--- config.mk ---
export PLATFORM = asap7
export DESIGN_NAME = alu_seq_flat
export DESIGN_NICKNAME = d
export VERILOG_FILES = /design/src/rtl/alu_seq_if.sv /design/src/rtl/alu_seq.sv /design/src/flat_wrapper.sv
export SDC_FILE = /design/constraint.sdc
export NUM_CORES = 1
export LEC_CHECK = 0
export BUFFER_PORTS_ARGS = -buffer_cell BUFx2_ASAP7_75t_R
export CAP_MARGIN = 15
export CORE_MARGIN = 1
export CORE_UTILIZATION = 40
export CORNER = WC
export DETAILED_ROUTE_END_ITERATION = 7
export GPL_TIMING_DRIVEN = 1
export PLACE_DENSITY = 0.7
export SYNTH_ARGS = -nofsm -noshare
export SYNTH_HDL_FRONTEND = slang
export SYNTH_SLANG_ARGS = --single-unit
--- constraint.sdc ---
# times in ps, capacitances in fF
create_clock -name i_clk -period 1630 [get_ports i_clk]
set_clock_uncertainty 20 [all_clocks]
set_input_delay 163 -clock i_clk [delete_from_list [all_inputs] [get_ports i_clk]]
set_output_delay 163 -clock i_clk [all_outputs]
set_load 2 [all_outputs]
--- src/rtl/alu_seq_if.sv ---
// Request/result bundle between the register-file read ports, alu_seq and the writeback mux.
// slave is the ALU side; master is the control-unit / testbench side.
interface alu_seq_if #(
    parameter int WIDTH       = 16,
    parameter int CONST_WIDTH = 8
);
    logic                   i_valid;
    logic                   o_ready;
    logic [3:0]             i_opcode;
    logic [1:0]             i_extra;
    logic [WIDTH-1:0]       i_data1;
    logic [WIDTH-1:0]       i_data2;
    logic [CONST_WIDTH-1:0] i_const;
    logic                   o_valid;
    logic [WIDTH-1:0]       o_data;
    logic [WIDTH-1:0]       o_data_hi;
    logic                   o_zero;
    logic                   o_carry;
    logic                   o_div_zero;

    modport slave (
        input  i_valid, i_opcode, i_extra, i_data1, i_data2, i_const,
        output o_ready, o_valid, o_data, o_data_hi, o_zero, o_carry, o_div_zero
    );

    modport master (
        output i_valid, i_opcode, i_extra, i_data1, i_data2, i_const,
        input  o_ready, o_valid, o_data, o_data_hi, o_zero, o_carry, o_div_zero
    );
endinterface

--- src/rtl/alu_seq.sv ---
// Multi-cycle ALU: single-cycle ADD/SUB/AND/OR/SHIFT/MOVE, iterative unsigned MUL and DIV.
// Results and flags are registered and held until the next completion.
module alu_seq #(
    parameter int WIDTH       = 16,
    parameter int CONST_WIDTH = 8
) (
    input  logic       i_clk,
    input  logic       i_reset,
    alu_seq_if.slave   bus
);

    // state  | meaning
    // S_IDLE | ready; single-cycle ops complete on the accepting edge
    // S_MUL  | shift-add multiply, one multiplier bit per cycle
    // S_DIV  | restoring divide, one quotient bit per cycle
    typedef enum logic [1:0] {
        S_IDLE = 2'd0,
        S_MUL  = 2'd1,
        S_DIV  = 2'd2
    } state_t;

    localparam int CW = $clog2(WIDTH);

    localparam logic [3:0] OP_ADD   = 4'h0;
    localparam logic [3:0] OP_SUB   = 4'h1;
    localparam logic [3:0] OP_AND   = 4'h2;
    localparam logic [3:0] OP_OR    = 4'h3;
    localparam logic [3:0] OP_SHIFT = 4'h4;
    localparam logic [3:0] OP_MOVE  = 4'h7;
    localparam logic [3:0] OP_MUL   = 4'hA;
    localparam logic [3:0] OP_DIV   = 4'hB;

    localparam logic [CW-1:0]    CNT_LAST  = CW'(WIDTH - 1);
    localparam logic [WIDTH-1:0] SHIFT_LIM = WIDTH'(WIDTH);

    state_t           r_state;
    logic [CW-1:0]    r_cnt;
    logic [WIDTH-1:0] r_b;
    logic [WIDTH-1:0] r_hi;
    logic [WIDTH-1:0] r_lo;
    logic             r_valid;
    logic [WIDTH-1:0] r_data;
    logic [WIDTH-1:0] r_data_hi;
    logic             r_zero;
    logic             r_carry;
    logic             r_div_zero;

    state_t           w_state;
    logic [CW-1:0]    w_cnt;
    logic [WIDTH-1:0] w_b;
    logic [WIDTH-1:0] w_hi;
    logic [WIDTH-1:0] w_lo;
    logic             w_valid;
    logic [WIDTH-1:0] w_data;
    logic [WIDTH-1:0] w_data_hi;
    logic             w_zero;
    logic             w_carry;
    logic             w_div_zero;

    logic [WIDTH:0]   w_sum;
    logic [WIDTH:0]   w_diff;
    logic [WIDTH-1:0] w_shamt;
    logic [WIDTH-1:0] w_shift;
    logic [WIDTH:0]   w_mul_add;
    logic [WIDTH-1:0] w_mul_hi;
    logic [WIDTH-1:0] w_mul_lo;
    logic [WIDTH:0]   w_div_trial;
    logic [WIDTH:0]   w_div_sub;
    logic [WIDTH-1:0] w_div_hi;
    logic [WIDTH-1:0] w_div_lo;

    // Single-cycle datapath; diff[WIDTH] is set exactly when A < B.
    always_comb begin
        w_sum   = {1'b0, bus.i_data1} + {1'b0, bus.i_data2};
        w_diff  = {1'b0, bus.i_data1} - {1'b0, bus.i_data2};
        w_shamt = bus.i_extra[1] ? WIDTH'(bus.i_const) : bus.i_data2;
        if (w_shamt >= SHIFT_LIM) begin
            w_shift = '0;
        end else if (bus.i_extra[0]) begin
            w_shift = bus.i_data1 << w_shamt;
        end else begin
            w_shift = bus.i_data1 >> w_shamt;
        end
    end

    // One iteration of each multi-cycle algorithm, applied to the working registers.
    always_comb begin
        w_mul_add   = {1'b0, r_hi} + (r_lo[0] ? {1'b0, r_b} : '0);
        w_mul_hi    = w_mul_add[WIDTH:1];
        w_mul_lo    = {w_mul_add[0], r_lo[WIDTH-1:1]};

        // Remainder stays below the divisor, so the trial fits in WIDTH+1 bits and the
        // top bit of the subtraction is its sign.
        w_div_trial = {r_hi, r_lo[WIDTH-1]};
        w_div_sub   = w_div_trial - {1'b0, r_b};
        if (w_div_sub[WIDTH]) begin
            w_div_hi = w_div_trial[WIDTH-1:0];
            w_div_lo = {r_lo[WIDTH-2:0], 1'b0};
        end else begin
            w_div_hi = w_div_sub[WIDTH-1:0];
            w_div_lo = {r_lo[WIDTH-2:0], 1'b1};
        end
    end

    always_comb begin
        w_state    = r_state;
        w_cnt      = r_cnt;
        w_b        = r_b;
        w_hi       = r_hi;
        w_lo       = r_lo;
        w_valid    = 1'b0;
        w_data     = r_data;
        w_data_hi  = r_data_hi;
        w_zero     = r_zero;
        w_carry    = r_carry;
        w_div_zero = r_div_zero;

        case (r_state)
            S_IDLE: begin
                if (bus.i_valid) begin
                    w_valid    = 1'b1;
                    w_data     = '0;
                    w_data_hi  = '0;
                    w_carry    = 1'b0;
                    w_div_zero = 1'b0;
                    case (bus.i_opcode)
                        OP_ADD: begin
                            w_data  = w_sum[WIDTH-1:0];
                            w_carry = w_sum[WIDTH];
                        end
                        OP_SUB: begin
                            w_data  = w_diff[WIDTH-1:0];
                            w_carry = w_diff[WIDTH];
                        end
                        OP_AND:   w_data = bus.i_data1 & bus.i_data2;
                        OP_OR:    w_data = bus.i_data1 | bus.i_data2;
                        OP_SHIFT: w_data = w_shift;
                        OP_MOVE:  w_data = bus.i_data1;
                        OP_MUL: begin
                            w_valid    = 1'b0;
                            w_data     = r_data;
                            w_data_hi  = r_data_hi;
                            w_carry    = r_carry;
                            w_div_zero = r_div_zero;
                            w_state    = S_MUL;
                            w_cnt      = '0;
                            w_b        = bus.i_data2;
                            w_hi       = '0;
                            w_lo       = bus.i_data1;
                        end
                        OP_DIV: begin
                            if (bus.i_data2 == '0) begin
                                w_data     = '1;
                                w_data_hi  = bus.i_data1;
                                w_div_zero = 1'b1;
                            end else begin
                                w_valid    = 1'b0;
                                w_data     = r_data;
                                w_data_hi  = r_data_hi;
                                w_carry    = r_carry;
                                w_div_zero = r_div_zero;
                                w_state    = S_DIV;
                                w_cnt      = '0;
                                w_b        = bus.i_data2;
                                w_hi       = '0;
                                w_lo       = bus.i_data1;
                            end
                        end
                        default: w_data = '0;
                    endcase
                end
            end
            S_MUL: begin
                w_hi = w_mul_hi;
                w_lo = w_mul_lo;
                if (r_cnt == CNT_LAST) begin
                    w_state    = S_IDLE;
                    w_valid    = 1'b1;
                    w_data     = w_mul_lo;
                    w_data_hi  = w_mul_hi;
                    w_carry    = 1'b0;
                    w_div_zero = 1'b0;
                end else begin
                    w_cnt = r_cnt + 1'b1;
                end
            end
            S_DIV: begin
                w_hi = w_div_hi;
                w_lo = w_div_lo;
                if (r_cnt == CNT_LAST) begin
                    w_state    = S_IDLE;
                    w_valid    = 1'b1;
                    w_data     = w_div_lo;
                    w_data_hi  = w_div_hi;
                    w_carry    = 1'b0;
                    w_div_zero = 1'b0;
                end else begin
                    w_cnt = r_cnt + 1'b1;
                end
            end
            default: w_state = S_IDLE;
        endcase

        if (w_valid) begin
            w_zero = (w_data == '0);
        end
    end

    always_ff @(posedge i_clk) begin
        if (i_reset) begin
            r_state    <= S_IDLE;
            r_cnt      <= '0;
            r_b        <= '0;
            r_hi       <= '0;
            r_lo       <= '0;
            r_valid    <= 1'b0;
            r_data     <= '0;
            r_data_hi  <= '0;
            r_zero     <= 1'b1;
            r_carry    <= 1'b0;
            r_div_zero <= 1'b0;
        end else begin
            r_state    <= w_state;
            r_cnt      <= w_cnt;
            r_b        <= w_b;
            r_hi       <= w_hi;
            r_lo       <= w_lo;
            r_valid    <= w_valid;
            r_data     <= w_data;
            r_data_hi  <= w_data_hi;
            r_zero     <= w_zero;
            r_carry    <= w_carry;
            r_div_zero <= w_div_zero;
        end
    end

    assign bus.o_ready    = (r_state == S_IDLE);
    assign bus.o_valid    = r_valid;
    assign bus.o_data     = r_data;
    assign bus.o_data_hi  = r_data_hi;
    assign bus.o_zero     = r_zero;
    assign bus.o_carry    = r_carry;
    assign bus.o_div_zero = r_div_zero;

endmodule

--- src/flat_wrapper.sv ---
// flat-port wrapper written by rule: the top's interface ports become plain ports
module alu_seq_flat 
#(
    parameter int WIDTH       = 16,
    parameter int CONST_WIDTH = 8
)
  (i_clk, i_reset, bus_i_valid, bus_i_opcode, bus_i_extra, bus_i_data1, bus_i_data2, bus_i_const, bus_o_ready, bus_o_valid, bus_o_data, bus_o_data_hi, bus_o_zero, bus_o_carry, bus_o_div_zero);
  alu_seq_if #(.WIDTH(WIDTH), .CONST_WIDTH(CONST_WIDTH)) bus_i ();
  input  logic i_clk;
  input  logic i_reset;
  input wire logic [$bits(bus_i.i_valid)-1:0] bus_i_valid;
  input wire logic [$bits(bus_i.i_opcode)-1:0] bus_i_opcode;
  input wire logic [$bits(bus_i.i_extra)-1:0] bus_i_extra;
  input wire logic [$bits(bus_i.i_data1)-1:0] bus_i_data1;
  input wire logic [$bits(bus_i.i_data2)-1:0] bus_i_data2;
  input wire logic [$bits(bus_i.i_const)-1:0] bus_i_const;
  output wire logic [$bits(bus_i.o_ready)-1:0] bus_o_ready;
  output wire logic [$bits(bus_i.o_valid)-1:0] bus_o_valid;
  output wire logic [$bits(bus_i.o_data)-1:0] bus_o_data;
  output wire logic [$bits(bus_i.o_data_hi)-1:0] bus_o_data_hi;
  output wire logic [$bits(bus_i.o_zero)-1:0] bus_o_zero;
  output wire logic [$bits(bus_i.o_carry)-1:0] bus_o_carry;
  output wire logic [$bits(bus_i.o_div_zero)-1:0] bus_o_div_zero;
  assign bus_i.i_valid = bus_i_valid;
  assign bus_i.i_opcode = bus_i_opcode;
  assign bus_i.i_extra = bus_i_extra;
  assign bus_i.i_data1 = bus_i_data1;
  assign bus_i.i_data2 = bus_i_data2;
  assign bus_i.i_const = bus_i_const;
  assign bus_o_ready = bus_i.o_ready;
  assign bus_o_valid = bus_i.o_valid;
  assign bus_o_data = bus_i.o_data;
  assign bus_o_data_hi = bus_i.o_data_hi;
  assign bus_o_zero = bus_i.o_zero;
  assign bus_o_carry = bus_i.o_carry;
  assign bus_o_div_zero = bus_i.o_div_zero;
  alu_seq #(.WIDTH(WIDTH), .CONST_WIDTH(CONST_WIDTH)) u_core (.i_clk(i_clk), .i_reset(i_reset), .bus(bus_i));
endmodule
---- Word level (Yosys, flattened, before mapping) ----
Index checks and enable logic that the tools add are counted.
word-level totals
  bits in registers ....................... 90
  bits of input ports ..................... 49
  word-level logic and storage cells ...... 107
operators by class
  $add $sub $neg .......................... 5
  magnitude comparators ................... 1
  equality and inequality tests ........... 20
  shift-type cells ........................ 2
  multiplexer cells ....................... 52
  bitwise logic cells ..................... 2
  reductions and logical operators ........ 14
operators with widths
  kind                                                                 number
  two-way mux 16 bit                                                   18
  one-hot mux 16 bit (3 select lines)                                  4
  one-hot mux 16 bit (2 select lines)                                  4
  one-hot mux 16 bit (8 select lines)                                  1
  zero test 16 bit                                                     2
  adder 16 x 16 -> 17 bit                                              1
  adder 16 x 17 -> 17 bit                                              1
  subtractor 16 x 16 -> 17 bit                                         1
  subtractor 17 x 16 -> 17 bit                                         1
  AND 16 bit                                                           1
  greater-or-equal comparator 16 x 5 -> 1 bit (second input constant)  1
  OR 16 bit                                                            1
  one-hot mux 4 bit (2 select lines)                                   2
  left shift 16 x 16 -> 16 bit                                         1
  >> shifter 16 x 16 -> 16 bit                                         1
  equality test 4 bit (second input constant)                          3
  two-way mux 4 bit                                                    3
  AND reduction 4 bit                                                  3
  one-hot mux 1 bit (2 select lines)                                   5
  AND reduction 5 bit                                                  2
  two-way mux 1 bit                                                    9
  equality test 4 x 2 -> 1 bit (second input constant)                 2
  equality test 4 x 3 -> 1 bit (second input constant)                 2
  inequality test 2 bit (second input constant)                        4
  other kinds (17)                                                     23

---- Longest topological paths before layout ----
Gate-level depths: netlist of the first run.
  depth after elaboration ................. 8
  depth in mapped cells ................... 22
  gate-level depth less buffers ........... 17

---- Worst setup path after synthesis of the first run ----
OpenSTA, ideal clock, no wires.
  path kind ............................... register -> register
  start point ............................. register u_core.r_lo[0]
  end point ............................... register u_core.r_data_hi[14] (netlist: u_core.bus.o_data_hi[14])
  arrival time ............................ 1144.0 ps
  data required time ...................... 1580.2 ps
  setup slack ............................. 436.2 ps
  cell stages (with the launch flop) ...... 23
  buffers on the path ..................... 6
  period minus slack after synthesis ...... 1193.8 ps
  path through ............................ DFFHQNx1 BUFx2 BUFx2 BUFx2 BUFx2 BUFx2 BUFx2 NOR2x1 FAx1 INVx1 FAx1 AO221x1 OA21x2 AO211x2 OA211x2 OA211x2 AO221x1 AO32x1 AO32x1 AND4x1 XNOR2x2 OA22x2 AOI221x1
between the ends
  cells in the longest elaborated chain, start to end .. 4
ends and longest elaborated chain
  element                              line            text
  start: declaration                   alu_seq.sv:40   logic [WIDTH-1:0] r_lo;
  start signal: assignment             alu_seq.sv:227  r_lo <= w_lo;
  two-way mux 16 bit                   alu_seq.sv:88   w_mul_add = {1'b0, r_hi} + (r_lo[0] ? {1'b0, r_b} : '0);
  adder 16 x 17 -> 17 bit              alu_seq.sv:88
  two-way mux 16 bit                   alu_seq.sv:176  if (r_cnt == CNT_LAST) begin
  one-hot mux 16 bit (3 select lines)  alu_seq.sv:118  case (r_state)
  end signal: assignment               alu_seq.sv:230  r_data_hi <= w_data_hi;
  end: declaration                     alu_seq.sv:43   logic [WIDTH-1:0] r_data_hi;
No other way between the ends. The select of a mux whose other input is x is not followed.
A chain may end at the register's enable or synchronous reset.

---- Final worst setup path of the first run ----
Ends and elaborated chain as after synthesis.

==> flow_summary.json, run 1 <==
{
  "drive_above_1_share": 0.411,
  "syn_to_final_growth_pct": 0.709,
  "vias_per_cell": 8.96,
  "path_class": "reg2reg",
  "worstMarginPinSlew_ps": 258,
  "grt_pass1_vias": 12800,
  "ys_ff_latch": 90,
  "crit_path_start_kind": "flop",
  "synth.largest_area_cell": "DFFHQNx1",
  "grt_max_degree": 47,
  "cts.repair.resized": 0,
  "clock.fmax_mhz": 991,
  "synthCells": 1561,
  "drtPass1Iterations": 4,
  "synth.top_cell.area_share": 0.148,
  "rsz0062_at_grt": "no",
  "p_clk_frac": 0.214,
  "hold_end": "u_core.bus.o_data_hi[14]",
  "ys_types": 49,
  "hold_start": "u_core.bus.o_data_hi[14]",
  "combPwrFrac": 0.450,
  "post_drt_wl_per_cell_microns": 2.84,
  "post-route-util": 0.409,
  "antenna_cells": 0,
  "m2_usage": 0.243,
  "core_sq_um": 436,
  "hold_depth": 1,
  "cts_htree_levels": 3,
  "final_cell_mix": "145 x AO21x1, 138 x INVx1, 110 x OA21x2",
  "cp-end-kind": "flop",
  "drcViolationCount": 0,
  "hold_buffers": 0,
  "nets": 1561,
  "min_path_type": "reg2reg",
  "status": "finished clean",
  "insertion_delay_ps": 99,
  "startpoint": "u_core.r_lo[0]",
  "rows": 77,
  "reg2reg_from": "u_core.r_lo[0]",
  "pin_count": 86,
  "routabilityCongestion": 0.615,
  "dp_hpwl_microns": 3580,
  "numCtsBuffers": 9,
  "routed_wl_microns": 4720,
  "dieArea_sq_um": 530,
  "postCtsSetupRepairBufs": 0,
  "arrival_ps": 1061,
  "grt_use_m3": 0.220,
  "synth_area_leaders": "DFFHQNx1 15%, AO21x1 7.2%, OA21x2 6.3%, BUFx2 6.1%, OA211x2 5.9%",
  "die_w_microns": 23.0,
  "placed_area_sq_um": 176,
  "grt_use_total": 0.103,
  "layout_commonest_cell": "AO21x1",
  "slew_headroom": 0.194,
  "globalRoute.busiestLayer": "M2",
  "avgSynthCellArea_sq_um": 0.113,
  "powerDensity_nw_per_um2": 997,
  "maxCapViolations": 0,
  "setup_violations": 0,
  "grt_pass1_wl_microns": 7060,
  "clockBufferDepth": 2,
  "start_util": 0.406,
  "p_switching_uw": 61.9,
  "ys.flop_type": "DFFHQNx1",
  "seq_area_frac_synth": 0.148,
  "fin_crit_sh": 0.619,
  "p_leak_uw": 2.17,
  "globalRoutem4Util": 0.0161,
  "path_clk_slew_ps": 42,
  "r2r_end": "u_core.bus.o_data_hi[14]",
  "async_flop_share": 0,
  "syn_area_sq_um": 177,
  "drt_iter0_drc": 483,
  "num_vias": 14900,
  "root_buffer": "BUFx4",
  "yosysWarnings": 1,
  "die_h_microns": 23.0,
  "ir_drop_mv": 0.404,
  "rrSetupSlack_ps": 621,
  "ff2ff_path_depth": 17,
  "switching_share": 0.348,
  "design_area_sq_um": 178,
  "required_ps": 1682,
  "portBuffers": 85,
  "crit_fanout": 17,
  "clock_sinks": 90,
  "cts_tree": "built",
  "grt.overflow.total": 0,
  "finalCriticalPeriod_ps": 1009,
  "p_int_uw": 114,
  "ant_nets": 0,
  "final_max_slew_viol_count": 0,
  "finalHoldViolations": 0,
  "fin_tns_setup_ps": 0,
  "synth_fp_nets": 1616,
  "seqPwrFrac": 0.337
}
==> synth_stat cells (all sizes together), types with 23 or more instances <==
library cell	instances
OA211	90
INV	141
OR3	80
AOI211	23
OA21	110
BUF	167
AND2	89
NOR2	52
AOI21	32
AO221	47
OR2	44
XNOR2	61
NAND2	80
AND3	73
OAI21	29
MAJ	30
DFFHQN	90
AO21	146
==> per-layer routing <==
layer  routed length [microns]  vias up
M2                        1670     8246
M6                           0        0
M4                         521       88
M5                         112        0
M1                           -     5501
M3                        2420     1071
M7                           0        -
==> sequential cells by signal (all words and copies together), names as in the netlist <==
| name | cells |
|---|---|
| u_core.r_cnt | 4 |
| u_core.bus.o_div_zero | 1 |
| u_core.r_lo | 16 |
| u_core.bus.o_carry | 1 |
| u_core.r_b | 16 |
| u_core.bus.o_zero | 1 |
| u_core.r_hi | 16 |
| u_core.r_state | 2 |
| u_core.bus.o_data_hi | 16 |
| u_core.bus.o_valid | 1 |
| u_core.bus.o_data | 16 |
==> cell families after synthesis <==
group | synth area share
and+or+nand+nor | 0.237
DFF | 0.148
AOI/OAI and AO/OA | 0.413
buffers and inverters | 0.108
adders and majority gates | 0.0292
xor gates and xnor gates | 0.0653
==> critical path, cell delays in order (launching register included) <==
cell and delay [ps]:
DFFHQNx2 146, OR3x1 52, INVx1 19, FAx1 60, INVx1 41, FAx1 71, AO221x1 60, OA21x2 39
AO211x2 35, OA211x2 48, OA211x2 53, AO221x1 60, AO32x1 61, AO32x1 44, AND4x1 47, XNOR2x2 57
OA22x2 42, AOI221x1 24
==> through the flow <==
step,hold slack [ps],power (uW),instances,setup WS (ps)
floorplan,66.1,133,1561,436
global placement,69.7,140,1649,598
detailed placement,67.9,141,1649,579
CTS,71.2,177,1664,629
global route,75.8,183,1664,584
finish,71.4,178,1664,621
==> worst max path at each step <==
stage | end | slack, ps
2_1_floorplan | u_core.bus.o_data_hi[14] | 436
3_5_place_dp | u_core.bus.o_zero | 579
6_report | u_core.bus.o_data_hi[14] | 621
4_1_cts | u_core.bus.o_data_hi[14] | 629
3_3_place_gp | u_core.bus.o_zero | 598
5_1_grt | u_core.bus.o_data_hi[14] | 584
==> area by class of cell <==
class	count	area (sq um)
fill	2176	257
multi-input combinational	1163	132
sequential	90	26.3
timing repair buffer	101	7.36
inverter	141	6.23
tap	154	4.49
clock buffer	13	2.03
clock inverter	2	0.146
==> power groups by stage <==
stage / Sequential, uW / Clock [uW] / Combinational (uW)
2_1_floorplan: 59.3 / 0 / 73.5
3_3_place_gp: 61.9 / 0 / 78.6
3_5_place_dp: 61.9 / 0 / 79.3
4_1_cts: 59.7 / 38.1 / 79.4
5_1_grt: 60.0 / 39.7 / 83.0
6_report: 59.8 / 37.9 / 79.9
Note: power is estimated with default switching activity, not from simulation.
==> inputs of run 2 (changes only) <==
--- a/config.mk
+++ b/config.mk
@@ -5,6 +5,7 @@
 export SDC_FILE = /design/constraint.sdc
 export NUM_CORES = 1
 export LEC_CHECK = 0
+export ABC_AREA = 1
 export BUFFER_PORTS_ARGS = -buffer_cell BUFx2_ASAP7_75t_R
 export CAP_MARGIN = 15
 export CORE_MARGIN = 1
==> constraint.sdc (replaced) <==
# times in ps, capacitances in fF
create_clock -name i_clk -period 930 [get_ports i_clk]
set_clock_uncertainty 20 [all_clocks]
set_input_delay 93 -clock i_clk [delete_from_list [all_inputs] [get_ports i_clk]]
set_output_delay 93 -clock i_clk [all_outputs]
set_load 2 [all_outputs]
==> run 2 against run 1 <==
Effect of this change: cell area is 4.6% lower; combinational power is 79% higher; critical path depth is 1 higher; sequential power is 67% higher; global-route usage is 0.46 points higher; utilization is 1.3 points higher; first-iteration DRC count is 60% lower; worst setup slack worse by 490 ps; critical path type unchanged.
==> flow_summary.json, run 2 <==
{
  "status": "finished clean",
  "routed_wl_microns": 4450,
  "clock_sinks": 90,
  "nets": 1624,
  "rows": 74,
  "maxCapViolations": 0,
  "cpPeakStageDelay_ps": 91,
  "powerDensity_nw_per_um2": 1780,
  "drtPass1Iterations": 5,
  "num_vias": 13800,
  "post_drt_wl_per_cell_microns": 2.58,
  "layout_commonest_cell": "INVx1",
  "postCtsSetupRepairBufs": 0,
  "hold_buffers": 0,
  "syn_area_sq_um": 163,
  "worstMarginPinSlew_ps": 264,
  "pin_count": 86,
  "rsz0062_at_grt": "no",
  "die_h_microns": 22.2,
  "globalRoutem4Util": 0.0181,
  "globalRoute.busiestLayer": "M2",
  "fin_cells": 1722,
  "yosysMostFrequentCell": "INVx1",
  "avgSynthCellArea_sq_um": 0.106,
  "grt_use_m3": 0.235,
  "synthCells": 1541,
  "dieArea_sq_um": 494,
  "arrival_ps": 868,
  "grt_pass1_wl_microns": 6670,
  "root_buffer": "BUFx4",
  "drcViolationCount": 0,
  "grt_pass1_vias": 12300,
  "ys_types": 43,
  "vias_per_cell": 8.03,
  "ys_ff_latch": 90,
  "multi_input_area_sq_um": 120,
  "core_sq_um": 402,
  "drt_iter0_drc": 191,
  "synth.top_cell.area_share": 0.161,
  "numCtsBuffers": 9,
  "setup_violations": 0,
  "cts_htree_levels": 3,
  "placed_cells_incl_taps": 1706,
  "grt_max_degree": 46,
  "routabilityCongestion": 0.617,
  "crit_buf_inv": 3,
  "p_leak_uw": 2.03,
  "final_max_slew_viol_count": 0,
  "ir_drop_mv": 0.679,
  "fin_crit_sh": 0.858,
  "synth_area_leaders": "DFFHQNx1 16%, AOI21x1 12%, OAI21x1 9.1%, AO21x1 7.6%, NOR2x1 7.5%",
  "cp-end-kind": "flop",
  "ant_nets": 0,
  "fillers": 2111,
  "min_path_type": "in2reg",
  "ys.flop_type": "DFFHQNx1",
  "yosysWarnings": 1,
  "post-route-util": 0.422,
  "synth_fp_nets": 1596,
  "async_flop_share": 0,
  "grt.overflow.total": 0,
  "critical_path.top_delay_family": "compound AO/OA/AOI/OAI gates",
  "required_ps": 1000,
  "start_util": 0.406,
  "fin_tns_setup_ps": 0,
  "crit_fanout": 26,
  "clockBufferDepth": 2,
  "path_clk_slew_ps": 46,
  "clock.fmax_mhz": 1250,
  "antenna_cells": 0,
  "slew_headroom": 0.176,
  "drive_above_1_share": 0.253,
  "die_w_microns": 22.2,
  "synthTopCellsByCount": "205 x INVx1, 169 x AOI21x1, 142 x AO21x1",
  "final_cell_mix": "202 x INVx1, 169 x AOI21x1, 141 x NOR2x1, 141 x AO21x1, 128 x OAI21x1",
  "finalHoldViolations": 0,
  "grt_use_total": 0.108,
  "path_class": "reg2reg",
  "finalCriticalPeriod_ps": 798,
  "cts.repair.resized": 0,
  "cts_tree": "built",
  "synth.largest_area_cell": "DFFHQNx1",
  "crit_path_start_kind": "flop",
  "seq_area_sq_um": 26.2,
  "seq_area_frac_synth": 0.161,
  "cp_cell_sequence": "INVx1 -> NOR2x1 -> FAx1 -> INVx1 -> AO22x1 -> OAI21x1 -> AOI21x1 -> OAI21x1 -> AOI21x1 -> OAI21x1 -> AO21x1 -> NOR2x1 -> NOR2x2 -> INVx2 -> OA21x2 -> AOI21x1 -> OA21x2 -> NOR2x1",
  "dp_hpwl_microns": 3590,
  "portBuffers": 85,
  "slowest_stage": "NOR2x2",
  "insertion_delay_ps": 101,
  "syn_to_final_growth_pct": 3.89,
  "m2_usage": 0.241
}
-- run 2: changes by cell type after synthesis, moves of 42 or more --
cell,change
AOI21x1,+137
OR3x1,-49
OA211x2,-77
NOR2x1,+89
INVx1,+66
NAND2x1,+42
XNOR2x2,-42
BUFx2,-90
OAI21x1,+99
-- run 2: worst paths after layout --
path	startpoint	endpoint	slack, ps	depth (start not counted)
max	u_core.r_lo[15]	u_core.r_hi[3]	132	18
min	bus_i_data2[15]	u_core.r_b[15]	15	2
max reg2reg	u_core.r_lo[15]	u_core.r_hi[3]	132	18
min reg2reg	u_core.r_lo[7]	u_core.r_lo[7]	60	1
-- run 2: power breakdown --
part	total (uW)	switching (uW)	internal, uW
Sequential	99.9	3.73	96.0
Clock	58.7	35.0	23.7
Combinational	143	85.5	55.6
-- run 2: worst reg2reg max path: cells and delay by family, from the launching register on --
family	cells	stage delay [ps]
buf+inv	3	136
flops	1	83
compound gates	10	342
fa+ha+maj	1	36
simple gates	4	171
-- run 2: per-layer routing --
metal	up-vias	wire (microns)
M7	-	0
M6	2	0
M5	4	149
M4	127	496
M3	969	2280
M2	7490	1520
M1	5239	-
-- run 2: per-stage QoR --
step           total power (uW)  hold WS (ps)  setup slack, ps  instance area, sq um
2_1_floorplan               227          55.6              126                   163
3_3_place_gp                244          58.0              153                   168
3_5_place_dp                246          58.2              144                   168
4_1_cts                     301          12.4              135                   170
5_1_grt                     311          8.79             97.5                   170
6_report                    302          15.2              132                   170
-- run 2: cell type report --
type,instances,area share
multi-input cells,1144,0.705
flip-flops and latches,90,0.155
inverters,220,0.0585
repair buffers,104,0.0450
well taps,148,0.0254
clock buffers,11,0.00781
clock inverters,5,0.00429
-- run 2: kinds of logic after synthesis --
kind of cell	Yosys count	synth area share
flops	90	0.161
xor+xnor	40	0.0392
simple gates	469	0.263
compound gates	619	0.414
buf+inv	307	0.108
fa+ha+maj	16	0.0155
==> inputs of run 3 (changes only) <==
--- a/config.mk
+++ b/config.mk
@@ -5,7 +5,6 @@
 export SDC_FILE = /design/constraint.sdc
 export NUM_CORES = 1
 export LEC_CHECK = 0
-export ABC_AREA = 1
 export BUFFER_PORTS_ARGS = -buffer_cell BUFx2_ASAP7_75t_R
 export CAP_MARGIN = 15
 export CORE_MARGIN = 1
==> run 3 against run 2 <==
Effect of this change: flip-flop and latch count stayed put; worst hold slack better by 26 ps; die area is 7.4% higher; via count is 7.8% higher; final cell count is 1.3% lower; routed wire length is 5.1% higher; worst setup slack worse by 110 ps; utilization is 0.69 points lower; first-iteration DRC count is 140% higher; register-to-register slack worse by 110 ps; combinational power hardly changed.
==> flow_summary.json, run 3 (synthesized netlist as in run 1, its figures left out) <==
{
  "nets": 1595,
  "setup_violations": 0,
  "path_clk_slew_ps": 44,
  "critical_path.top_delay_family": "compound AO/OA/AOI/OAI gates",
  "path_class": "reg2reg",
  "worstMarginPinSlew_ps": 254,
  "grt_max_degree": 57,
  "placed_cells_incl_taps": 1681,
  "finalHoldViolations": 0,
  "hold_start": "bus_i_data2[15]",
  "vias_per_cell": 8.77,
  "r2r_end": "u_core.bus.o_data_hi[14]",
  "rrSetupSlack_ps": 22,
  "p_int_uw": 194,
  "core_sq_um": 436,
  "drt_iter0_drc": 462,
  "pin_count": 86,
  "combPwrFrac": 0.463,
  "slowest_stage": "DFFHQNx2",
  "switching_share": 0.360,
  "grt.overflow.total": 0,
  "rsz0062_at_grt": "no",
  "start_util": 0.406,
  "die_h_microns": 23.0,
  "powerDensity_nw_per_um2": 1690,
  "crit_path_start_kind": "flop",
  "total_power_uw": 306,
  "hold_end": "u_core.r_b[15]",
  "drtPass1Iterations": 4,
  "hold_depth": 2,
  "finalCriticalPeriod_ps": 908,
  "clock.fmax_mhz": 1100,
  "grt_pass1_vias": 13100,
  "min_path_type": "in2reg",
  "dp_hpwl_microns": 3660,
  "seqPwrFrac": 0.338,
  "design_area_sq_um": 181,
  "portBuffers": 85,
  "maxCapViolations": 0,
  "die_w_microns": 23.0,
  "cts_htree_levels": 3,
  "layout_commonest_cell": "AO21x1",
  "required_ps": 984,
  "clockBufferDepth": 2,
  "root_buffer": "BUFx4",
  "final_cell_mix": "145 x AO21x1, 138 x INVx1, 128 x BUFx2",
  "reg2reg_from": "u_core.r_lo[0]",
  "cpPeakStageDelay_ps": 99,
  "p_clk_frac": 0.200,
  "cp_cell_sequence": "OR3x1 -> INVx1 -> FAx1 -> INVx1 -> FAx1 -> AO221x1 -> OA21x2 -> AO211x2 -> OA211x2 -> OA211x2 -> AO221x1 -> AO32x1 -> AO32x1 -> AND4x1 -> XNOR2x2 -> OA22x2 -> AOI221x1",
  "antenna_cells": 0,
  "post_drt_wl_per_cell_microns": 2.75,
  "arrival_ps": 961,
  "cp-end-kind": "flop",
  "fillers": 2141,
  "rows": 77,
  "ff2ff_path_depth": 17,
  "p_switching_uw": 110,
  "placed_area_sq_um": 179,
  "final_max_slew_viol_count": 0,
  "drcViolationCount": 0,
  "routed_wl_microns": 4670,
  "grt_use_total": 0.103,
  "fin_tns_setup_ps": 0,
  "grt_pass1_wl_microns": 7070,
  "insertion_delay_ps": 100,
  "crit_fanout": 4,
  "cts_tree": "built",
  "num_vias": 14900,
  "crit_buf_inv": 2,
  "fin_cells": 1699,
  "ir_drop_mv": 0.715,
  "ant_nets": 0,
  "routabilityCongestion": 0.593,
  "numCtsBuffers": 9,
  "clock_sinks": 90,
  "fin_crit_sh": 0.976,
  "dieArea_sq_um": 530,
  "status": "finished clean",
  "post-route-util": 0.415,
  "drive_above_1_share": 0.425,
  "syn_to_final_growth_pct": 2.26,
  "hold_buffers": 0,
  "slew_headroom": 0.206,
  "p_leak_uw": 2.22
}
-- run 3: changes by cell type in the layout (fill, tap and decap cells not counted), moves of 36 or more --
cell     delta
AOI21x1   -137
OAI21x1    -99
NOR2x1     -90
OA211x2    +77
INVx1      -64
OR3x1      +49
NAND2x1    -42
XNOR2x2    +42
AO221x1    +39
OR2x2      +36
-- run 3: cell type report --
type	instances	area, sq um	share of cell area
tap	154	4.49	0.0248
multi-input combinational	1163	132	0.728
sequential	90	26.3	0.145
clock buffer	13	1.65	0.00911
inverter	141	6.23	0.0344
clock inverter	3	0.510	0.00282
timing repair buffer	135	10.1	0.0556
-- run 3: repair_timing --
item / 4_1_cts / 5_1_grt
endpoints found under the setup margin: 0 / 3
setup buffers: 0 / 2
resized for setup: 0 / 1
-- run 3: worst max path at each step --
stage	start	to	slack (ps)	depth (start not counted)
finish	u_core.r_lo[0]	u_core.bus.o_data_hi[14]	22	17
CTS	u_core.r_lo[0]	u_core.bus.o_data_hi[14]	2	17
global route	u_core.r_lo[0]	u_core.bus.o_data_hi[14]	0.8	17
global placement	u_core.r_lo[0]	u_core.bus.o_data_hi[14]	34	17
detailed placement	u_core.r_lo[0]	u_core.bus.o_data_hi[14]	14	17
floorplan	u_core.r_lo[0]	u_core.bus.o_data_hi[14]	-92	22
-- run 3: power by group through the flow --
stage	logic, uW	registers (uW)	clock network (uW)
6_report	142	103	61.2
5_1_grt	147	104	64.1
4_1_cts	141	103	61.0
3_5_place_dp	141	107	0
3_3_place_gp	140	107	0
2_1_floorplan	129	104	0
-- run 3: metal layers --
| metal | wire, microns | part of all wire | GRT usage | vias to the layer above |
|---|---|---|---|---|
| M1 | - | - | - | 5570 |
| M2 | 1600 | 0.34 | 0.232 | 8192 |
| M3 | 2400 | 0.51 | 0.221 | 1043 |
| M4 | 546 | 0.12 | 0.0228 | 99 |
| M5 | 127 | 0.027 | 0.0228 | 0 |
| M6 | 0 | 0 | 0 | 0 |
| M7 | 0 | 0 | 0 | - |
-- run 3: metrics by stage --
step | hold WS, ps | setup WS (ps)
after CTS | 36.7 | 2.34
after floorplan | 66.1 | -91.8
after detailed placement | 68.7 | 14.3
after global routing | 34.1 | 0.763
after global placement | 71.0 | 33.6
final | 41.0 | 22.3
